### src/rtl/calculator_ctrl.sv
// calculator_ctrl: BCD calculator front-end FSM; optional ALU wait timeout via CALC_CTRL_TIMEOUT_EN
module calculator_ctrl #(
    parameter int unsigned TIMEOUT_CYCLES = 1024
) (
    input  logic        clk,
    input  logic        reset,
    input  logic        button_clr,
    input  logic        button_ent,
    input  logic        slider_1,
    input  logic        slider_2,
    input  logic        slider_3,
    input  logic        slider_4,
    input  logic        slider_arith,
    input  logic        alu_done,
    input  logic [15:0] alu_result,
    input  logic        alu_neg,
    input  logic        alu_ovf,
    output logic [15:0] operand_a,
    output logic [15:0] operand_b,
    output logic        op_sub,
    output logic        alu_start,
    output logic [15:0] disp_bcd,
    output logic        disp_neg,
    output logic        disp_err,
    output logic [2:0]  state_o
);
    localparam logic [2:0] ENTER_A = 3'd0;
    localparam logic [2:0] ENTER_B = 3'd1;
    localparam logic [2:0] START   = 3'd2;
    localparam logic [2:0] WAIT    = 3'd3;
    localparam logic [2:0] RESULT  = 3'd4;
    localparam logic [2:0] ERROR   = 3'd5;
    logic [2:0]  state_q, state_d;
    logic [15:0] operand_a_q, operand_a_d, operand_b_q, operand_b_d, res_q, res_d;
    logic        op_sub_q, op_sub_d, neg_q, neg_d;
    logic [5:0]  prev_q, prev_d, btn, rise;
    logic        tmo;
    assign btn  = {slider_4, slider_3, slider_2, slider_1, button_ent, button_clr};
    assign rise = btn & ~prev_q;
    // a timeout shorter than two cycles cannot be expressed by the WAIT counter
    if (TIMEOUT_CYCLES < 2) begin : g_timeout_cycles_too_small
    end
`ifdef CALC_CTRL_TIMEOUT_EN
    localparam int CW = $clog2(TIMEOUT_CYCLES);
    logic [CW-1:0] cnt_q, cnt_d;
    assign tmo = cnt_q == CW'(TIMEOUT_CYCLES - 1);
    // counter restarts from zero on every WAIT entry and runs only while waiting
    always_comb cnt_d = (state_q == WAIT) ? cnt_q + CW'(1) : '0;
    // timeout counter register
    always_ff @(posedge clk)
        cnt_q <= reset ? '0 : cnt_d;
`else
    assign tmo = 1'b0;
`endif
    function automatic logic [15:0] bump(input logic [15:0] v, input logic [3:0] e);
        logic [15:0] r;
        r = v;
        for (int i = 0; i < 4; i++)
            if (e[i]) r[4*i +: 4] = (v[4*i +: 4] >= 4'd9) ? 4'd0 : v[4*i +: 4] + 4'd1;
        return r;
    endfunction
    // next-state and datapath: clear edge overrides everything else
    always_comb begin
        prev_d      = btn;
        state_d     = state_q;
        operand_a_d = operand_a_q;
        operand_b_d = operand_b_q;
        op_sub_d    = op_sub_q;
        res_d       = res_q;
        neg_d       = neg_q;
        if (rise[0]) begin
            state_d     = ENTER_A;
            operand_a_d = '0;
            operand_b_d = '0;
            op_sub_d    = 1'b0;
            res_d       = '0;
            neg_d       = 1'b0;
        end else begin
            case (state_q)
                ENTER_A: begin
                    operand_a_d = bump(operand_a_q, rise[5:2]);
                    if (rise[1]) begin
                        operand_b_d = '0;
                        state_d     = ENTER_B;
                    end
                end
                ENTER_B: begin
                    operand_b_d = bump(operand_b_q, rise[5:2]);
                    if (rise[1]) begin
                        op_sub_d = slider_arith;
                        state_d  = START;
                    end
                end
                START: state_d = WAIT;
                WAIT: begin
                    if (alu_done) begin
                        res_d   = alu_result;
                        neg_d   = alu_neg;
                        state_d = alu_ovf ? ERROR : RESULT;
                    end else if (tmo) begin
                        state_d = ERROR;
                    end
                end
                RESULT: begin
                    if (rise[1]) begin
                        operand_a_d = neg_q ? '0 : res_q;
                        operand_b_d = neg_q ? operand_b_q : '0;
                        state_d     = neg_q ? ENTER_A : ENTER_B;
                    end
                end
                ERROR: state_d = ERROR;
                default: state_d = ENTER_A;
            endcase
        end
    end
    // state registers; edge detectors track input levels even during reset
    always_ff @(posedge clk) begin
        prev_q <= prev_d;
        if (reset) begin
            state_q     <= ENTER_A;
            operand_a_q <= '0;
            operand_b_q <= '0;
            op_sub_q    <= 1'b0;
            res_q       <= '0;
            neg_q       <= 1'b0;
        end else begin
            state_q     <= state_d;
            operand_a_q <= operand_a_d;
            operand_b_q <= operand_b_d;
            op_sub_q    <= op_sub_d;
            res_q       <= res_d;
            neg_q       <= neg_d;
        end
    end
    assign operand_a = operand_a_q;
    assign operand_b = operand_b_q;
    assign op_sub    = op_sub_q;
    assign alu_start = state_q == START;
    assign state_o   = state_q;
    assign disp_neg  = (state_q == RESULT) && neg_q;
    assign disp_err  = state_q == ERROR;
    assign disp_bcd  = (state_q == ENTER_A) ? operand_a_q :
                       (state_q == ENTER_B || state_q == START || state_q == WAIT) ? operand_b_q :
                       (state_q == RESULT) ? res_q : '0;
endmodule

### config.mk
export PLATFORM = ihp-sg13g2
export DESIGN_NAME = calculator_ctrl
export DESIGN_NICKNAME = d
export VERILOG_FILES = /design/src/rtl/calculator_ctrl.sv
export SDC_FILE = /design/constraint.sdc
export NUM_CORES = 1
export LEC_CHECK = 0
export BUFFER_PORTS_ARGS = -buffer_cell sg13g2_buf_4
export CAP_MARGIN = 20
export CORE_UTILIZATION = 45
export DETAILED_ROUTE_END_ITERATION = 7
export HOLD_SLACK_MARGIN = 0.1
export MAX_ROUTING_LAYER = Metal4
export PLACE_DENSITY = 0.72
export RECOVER_POWER = 25
export SLEW_MARGIN = 20
export SYNTH_ARGS = -nofsm -noshare
export SYNTH_HDL_FRONTEND = slang
export SYNTH_SLANG_ARGS = --single-unit
### constraint.sdc
create_clock -name clk -period 1.7 [get_ports clk]
set_clock_uncertainty 0.15 [all_clocks]
set_input_delay 0.17 -clock clk [delete_from_list [all_inputs] [get_ports clk]]
set_output_delay 0.17 -clock clk [all_outputs]
set_load 0.05 [all_outputs]
==> metrics.txt, run 1 <==
status=finished with violations; failing checks=max-fanout violations; crit-path cells=nor2_2 > buf_8 > buf_1 > mux2_1 > nor2_1 > a21oi_1 > buf_4; vias per cell=approximately 5.8; WP data required=approximately 1.4 ns; top cells by area, synth=dfrbpq_1 (44%), a21oi_1 (10%), nand2_1 (7.1%), o21ai_1 (5.6%), nor2b_1 (3.6%); Die W=about 160 µm; Ys Warns=1; max-fanout violation count=1; number of remaining DRC errors=0; CP max stage delay=0.21 ns; Pre-Repair DR Iteration Count=5; antenna-violating nets left=0; share of layout cells above drive strength 1=0.145; delay-heaviest family, CP=buffers and inverters; Area growth syn-to-layout=39.7%; Worst VDD drop=10.0 mV; Cells after Synth=460; latest clock arrival within the worst-skew pair=0.34 ns; crit path buf inv count=3; Commonest cells post-synth=a21oi_1 (75), nand2_1 (65), dfrbpq_1 (59); crit path capture type=output port; CTS sink count=about 60; cell area after synthesis=6640 µm²; max-slew violation count=0; Syn Area/Cell=14.4 µm²; Hold Path Class=reg -> reg; top cell type by total area after synthesis=dfrbpq_1; Final period util=0.951; crit-path max FO=8; WL final=between 15000 and 20000 µm; root buffer cell=buf_4; fmax=slightly above 0.6 GHz; I/O pin total=83; first-pass GRT wire length=26200 µm; flops & latches, synth=just under 60; gr ovfl total=0; die area=24500 µm²; fin area=between 9000 and 10000 µm²; Power, Total=around 3.4 mW; vias in the first global route=3971; Critical-path top delay cell=dfrbpq_2; Diodes inserted=0; Max-Cap Viols=0; startpoint type of the worst setup path=flip-flop; clk buf depth=2; final setup fails=0; register area share after synthesis=0.435; Tap Count=0; GRT Overall Usage=0.132; WL per Instance=24.0 µm; vias=3973; initial antenna violation count=0; Power Dens Cells=370 nW/µm²; die height=approximately 160 µm; placer congestion estimate=0.652; WP data arrival=1.30 ns; TritonCTS buffer count=17; worst slack at placement=roughly 0.21 ns; final core area utilization=0.655; Initial Util=0.469; crit path time final=1.62 ns; Pleak=approximately 360 nW; DP HPWL=12500 µm; share of the synthesized area in the top cell type=0.435; Final WS setup=0.0835 ns; top_reg_cell synth=dfrbpq_1; largest net degree at the start of global routing=17; row cnt=31; Placed Area=~8300 µm²; Layout Nets=approximately 710; RSZ-0062 raised after global routing=true; Slew headroom=0.870; initial DRC count=281; Port Buffers=82; Hold Slack=0.164 ns; endpoints failing hold=0; most numerous cell in the Yosys netlist=a21oi_1; CTS H-tree lvls=4; Reg clk slew, reported paths=0.03 ns; post-synth cell types=32; core area=14200 µm²; critical path class=reg -> out; TritonCTS clock tree=built; worst slew pin tran=~0.33 ns
-- layout by cell type, fill, tap and decap left out, drive strengths merged, types with 19 or more instances in the layout --
master,Yosys,routed
nand2b,19,19
dlygate4sd3,0,31
nor3,21,21
o21ai,41,41
nor2b,27,27
buf,39,170
a21oi,75,75
tiehi,1,59
dfrbpq,59,59
nand2,65,65
-- through the flow --
stage | TNS [ns] | std cells
finish | 0 | 690
global route | -0.0223 | 690
CTS | 0 | 678
detailed placement | 0 | 613
global placement | 0 | 613
floorplan | 0 | 518
-- cells by family after synthesis --
kind of cell / Yosys count / synth area share
mux: 3 / 0.00819
simple gates: 215 / 0.295
flops: 59 / 0.435
compound gates: 136 / 0.195
buf+inv: 46 / 0.0650
other cells: 1 / 0.00109
-- repair_timing --
action	4_1_cts	5_1_grt
resized for setup	2	17
setup buffers	2	12
hold buffers	31	0
hold endpoints to repair	31	0
pin swaps	1	5
setup endpoints to repair	9	18
-- tightest hold or removal path: cells and delay by family (launching register included) --
| kind | cells | cell delay [ns] |
|---|---|---|
| flops | 1 | 0.19 |
| simple gates | 1 | 0.04 |
| compound gates | 1 | 0.05 |
-- final cells by class --
type	instances	area, µm²
fillers	752	4900
repair buffers	179	2110
tie cells	59	428
clock inverters	5	27.2
flip-flops and latches	59	2900
clock buffers	27	464
multi-input cells	354	3320
inverters	7	38.1
-- final timing paths --
kind,start,cells after the start,endpoint,slack (ns)
max,state_o[1],7,disp_bcd[1],0.08
max reg2reg,state_o[0],6,neg_q,0.12
min reg2reg,res_q[6],2,res_q[6],0.16
min,res_q[6],2,res_q[6],0.16
-- sequential cells by signal, indices dropped and copies added (netlist names) --
| name | count |
|---|---|
| state_o | 3 |
| operand_a | 16 |
| prev_q | 6 |
| neg_q | 1 |
| operand_b | 16 |
| res_q | 16 |
| op_sub | 1 |
-- power by group --
part / total [mW] / internal, mW / switching, mW
Combinational: 0.294 / 0.137 / 0.157
Clock: 1.23 / 0.784 / 0.451
Sequential: 1.91 / 1.89 / 0.0127
Total: 3.43 / 2.81 / 0.620
-- metal layers --
layer	vias up	wire length, µm	track usage
Metal1	2044	-	-
Metal2	1784	8810	0.245
Metal3	145	7060	0.143
Metal4	0	687	0.00448
Metal5	-	0	-
(Power assumes the default switching activity.)
==> run 2, diff against run 1 <==
Settings changed: CELL_PAD_IN_SITES_DETAIL_PLACEMENT set to 0, CELL_PAD_IN_SITES_GLOBAL_PLACEMENT set to 1, CORE_MARGIN set to 25, CORE_UTILIZATION 45 to 43, PLACE_DENSITY 0.72 to 0.86, SETUP_SLACK_MARGIN set to 0.15.
==> run 2 against run 1 <==
The run still ends with max-fanout violations unresolved. Sequential power hardly changed. Via count is 1.7% lower. Utilization is 2.0 points lower. Largest power group unchanged.
==> metrics.txt, run 2 (same netlist as run 1, synthesis figures left out) <==
die height=174 µm; gr ovfl total=0; vias in the first global route=3951; Power Dens Cells=363 nW/µm²; HP Start=operand_b[4]; number of remaining DRC errors=0; antenna-violating nets left=0; vias=3906; Worst VDD drop=9.87 mV; core area=between 10000 and 15000 µm²; critical path class=reg -> out; placed insts=608; latest clock arrival within the worst-skew pair=0.33 ns; WP data arrival=around 1.2 ns; Port Buffers=approximately 80; CTS H-tree lvls=4; share of layout cells above drive strength 1=0.185; TritonCTS buffer count=17; row cnt=32; Pleak=408 nW; CTS sink count=59; commonest non-fill, non-tap cell in the layout=a21oi_1; WL final=17100 µm; Hold Slack=0.165 ns; first-pass GRT wire length=26300 µm; WL per Instance=25.1 µm; area of the multi-input gates=around 3400 µm²; vias per cell=5.74; Filler Cell Count=802; worst slew pin tran=about 0.32 ns; failing checks=max-fanout violations; RSZ-0062 raised after global routing=true; initial antenna violation count=0; Die W=174 µm; Metal2 wire length=approximately 9000 µm; Hold Path Class=reg -> reg; TritonCTS clock tree=built; die area=30400 µm²; I/O pin total=83; fmax=0.653 GHz; crit path time final=1.53 ns; Tap Count=0; Critical path origin=state_o[1]; DP HPWL=13000 µm; routed wl Metal3=7440 µm; Pre-Repair DR Iteration Count=4; sequential cell area=2900 µm²; status=finished with violations; endpoints failing hold=0; max-fanout violation count=1; routed wl Metal4=a little under 700 µm; Area growth syn-to-layout=43.0%; clk buf depth=2; Final Instance Count excl. Fillers=about 700; Max-Cap Viols=0; Layout Nets=695; initial DRC count=311; most frequent cells in the layout=a21oi_1 (68), buf_1 (67), nand2_1 (65); largest net degree at the start of global routing=17; Reg clk slew, reported paths=approximately 0.030 ns; root buffer cell=buf_4; GRT Overall Usage=0.104; Slew headroom=0.871; placer congestion estimate=0.649; crit-path max FO=7; Initial Util=0.444; WP data required=1.38 ns; r2r startpoint=state_o[2]; crit path capture type=output port; startpoint type of the worst setup path=flip-flop; Final period util=0.901; final setup fails=0; Setup TNS=0 ns; Diodes inserted=0; Power, Total=3.45 mW; max-slew violation count=0
-- run 2: area by class of cell --
cell class,instances,share of cell area
Clock buffer,27,0.0489
Tie cell,59,0.0451
Clock inverter,5,0.00286
Timing Repair Buffer,169,0.236
Inverter,7,0.00401
Multi-Input combinational cell,354,0.359
Sequential cell,59,0.305
-- run 2: layer usage --
layer,vias up,GRT usage,share of wire
Metal3,113,0.116,0.44
Metal5,-,-,0
Metal1,2029,-,-
Metal2,1764,0.190,0.52
Metal4,0,0.00175,0.040
-- run 2: per-stage QoR --
step	utilization	instance area (µm²)	setup slack, ns
4_1_cts	0.623	9340	0.145
2_1_floorplan	-	7150	0.165
3_5_place_dp	0.550	8240	0.201
3_3_place_gp	0.550	8240	0.277
6_report	0.634	9500	0.169
5_1_grt	0.634	9500	0.0708
-- run 2: final timing paths --
check             slack (ns)  cells past startpoint            to
hold / removal          0.16                      2  operand_b[4]
hold reg to reg         0.16                      2  operand_b[4]
setup reg to reg        0.20                      6        op_sub
setup / recovery        0.17                      6  disp_bcd[13]
-- run 2: critical path, stage by stage, from the launching register on --
cell and delay (ns):
dfrbpq_2 0.18, nor2_2 0.07, buf_8 0.10, buf_4 0.11, a21oi_1 0.07, o21ai_1 0.17
buf_4 0.18
-- run 2: what timing repair did --
item | in CTS | in global routing
setup endpoints to repair | 16 | 41
hold buffers | 28 | 0
setup buffers | 3 | 9
gates resized for setup | 26 | 39
pin swaps | 3 | 11
hold endpoints to repair | 35 | 0
-- run 2: report_power, final --
group	internal, mW	total [mW]	switching [mW]
clock	0.782	1.22	0.436
combinational	0.162	0.327	0.165
sequential	1.89	1.91	0.0116
==> run 3, diff against run 2 <==
==> constraint.sdc (replaced) <==
create_clock -name clk -period 1.7 [get_ports clk]
set_clock_uncertainty 0.15 [all_clocks]
set_input_delay 0.085 -clock clk [delete_from_list [all_inputs] [get_ports clk]]
set_output_delay 0.085 -clock clk [all_outputs]
set_load 0.05 [all_outputs]
==> run 3 against run 2 <==
The run still ends with max-fanout violations unresolved. Routed wire length is 2.7% higher. Register-to-register slack better by 0.05 ns. Non-clock buffer count increased by 12. Clock power is essentially flat. Count of clock-buffer cells in the layout is 1 lower. Fmax up 0.13%. Flip-flop and latch count did not move. Highest routed layer unchanged.
==> metrics.txt, run 3 (same netlist as run 1, synthesis figures left out) <==
die area=30400 µm²; WHS Endpoint=res_q[1]; crit path time final=1.53 ns; max-fanout violation count=1; commonest non-fill, non-tap cell in the layout=buf_1; startpoint type of the worst setup path=flip-flop; die height=174 µm; antenna-violating nets left=0; Worst R2R Path Depth=9; number of remaining DRC errors=0; status=finished with violations; Slew headroom=0.871; Pleak=402 nW; Placed Area=8230 µm²; Power Dens Cells=approximately 360 nW/µm²; vias=~4000; initial DRC count=roughly 310; most frequent cells in the layout=buf_1 (73), a21oi_1 (68), nand2_1 (65); WL per Instance=25.4 µm; Area growth syn-to-layout=43.8%; critical path class=reg -> out; Worst VDD drop=approximately 6 mV; failing checks=max-fanout violations; Hold Path Class=in -> reg; Pre-Repair DR Iteration Count=4; Final period util=0.900; TritonCTS buffer count=17; crit-path max FO=7; I/O pin total=83; Layout Nets=707; placer congestion estimate=0.650; Initial Util=0.444; fmax=between 0.6 and 0.7 GHz; TritonCTS clock tree=built; CTS sink count=slightly below 60; highest metal layer with signal wires=Metal4; vias per cell=5.76; DP HPWL=between 10000 and 15000 µm; Diodes inserted=0; r2r startpoint=state_o[1]; share of layout cells above drive strength 1=0.178; first-pass GRT wire length=27000 µm; latest clock arrival within the worst-skew pair=between 0.3 and 0.4 ns; core area=around 15000 µm²; largest net degree at the start of global routing=17; fin area=9560 µm²; Metal2 wire length=approximately 9100 µm; root buffer cell=buf_4; gr ovfl total=0; routed wl Metal4=roughly 800 µm; crit path capture type=output port; initial antenna violation count=0; r2r endpoint=operand_b[11]; endpoints failing hold=0; final setup fails=0; worst slew pin tran=0.323 ns; Hold Slack=0.149 ns; Port Buffers=82; Tap Count=0; CTS H-tree lvls=4; RSZ-0062 raised after global routing=true; Setup TNS=0 ns; WP data arrival=1.29 ns; Die W=~170 µm; row cnt=32; WL final=roughly 18000 µm; GRT Overall Usage=0.108; max-slew violation count=0; clk buf depth=2; HP Start=alu_result[1]; routed wl Metal3=7640 µm; reg2reg setup slack=approximately 0.25 ns; Reg clk slew, reported paths=approximately 0.030 ns; hold path depth=4; WP data required=1.46 ns; vias in the first global route=roughly 4000; Max-Cap Viols=0
run 3: changes by cell type in the layout (fill, tap and decap cells not counted), moves of 2 or more:
| cell | delta |
|---|---|
| nor2b_2 | -2 |
| buf_1 | +6 |
| nor2b_1 | +2 |
| buf_16 | -2 |
| buf_4 | -4 |
| buf_2 | +3 |
| dlygate4sd3_1 | +6 |
| buf_8 | +2 |
run 3: final cells by class:
type	count	area (µm²)
clock inverters	5	27.2
inverters	7	38.1
multi-input cells	354	3390
flip-flops and latches	59	2900
tie cells	59	428
repair buffers	181	2320
clock buffers	26	457
fillers	809	5420
run 3: worst max path at each step:
stage,from,to,slack [ns],depth (start not counted)
after floorplan,state_o[0],disp_bcd[5],0.16,7
after global placement,state_o[0],res_q[6],0.23,6
after detailed placement,state_o[0],res_q[6],0.19,6
after CTS,state_o[2],disp_bcd[8],0.12,7
after global routing,state_o[1],disp_bcd[3],0.07,8
final,state_o[1],disp_bcd[15],0.17,8
run 3: timing repair:
action	CTS	global route
hold endpoints to repair	50	0
setup endpoints to repair	18	47
setup buffers	5	11
hold buffers	34	0
gates resized for setup	33	30
pin swaps	3	14
run 3: metal layers:
metal,up-vias,global-route usage
Metal5,-,-
Metal4,0,0.00277
Metal3,125,0.120
Metal2,1799,0.197
Metal1,2056,-
run 3: through the flow:
stage	setup WS [ns]	instances	utilization	total power [mW]
6_report	0.171	691	0.638	3.46
5_1_grt	0.0725	691	0.638	3.58
4_1_cts	0.125	680	0.630	3.46
3_5_place_dp	0.186	610	0.550	2.16
3_3_place_gp	0.230	610	0.550	2.16
2_1_floorplan	0.163	518	-	2.08
run 3: report_power, final:
part | internal [mW] | switching [mW] | total, mW
clock network | 0.778 | 0.456 | 1.23
logic | 0.161 | 0.164 | 0.325
registers | 1.89 | 0.0120 | 1.91
total | 2.83 | 0.632 | 3.46
run 3: worst max-delay path, cell delays in order (launching register included):
cell,delay (ns)
dfrbpq_2,0.20
nor2_2,0.05
buf_2,0.08
buf_8,0.09
buf_8,0.08
nor2b_2,0.07
a21oi_2,0.04
o21ai_1,0.16
buf_4,0.18
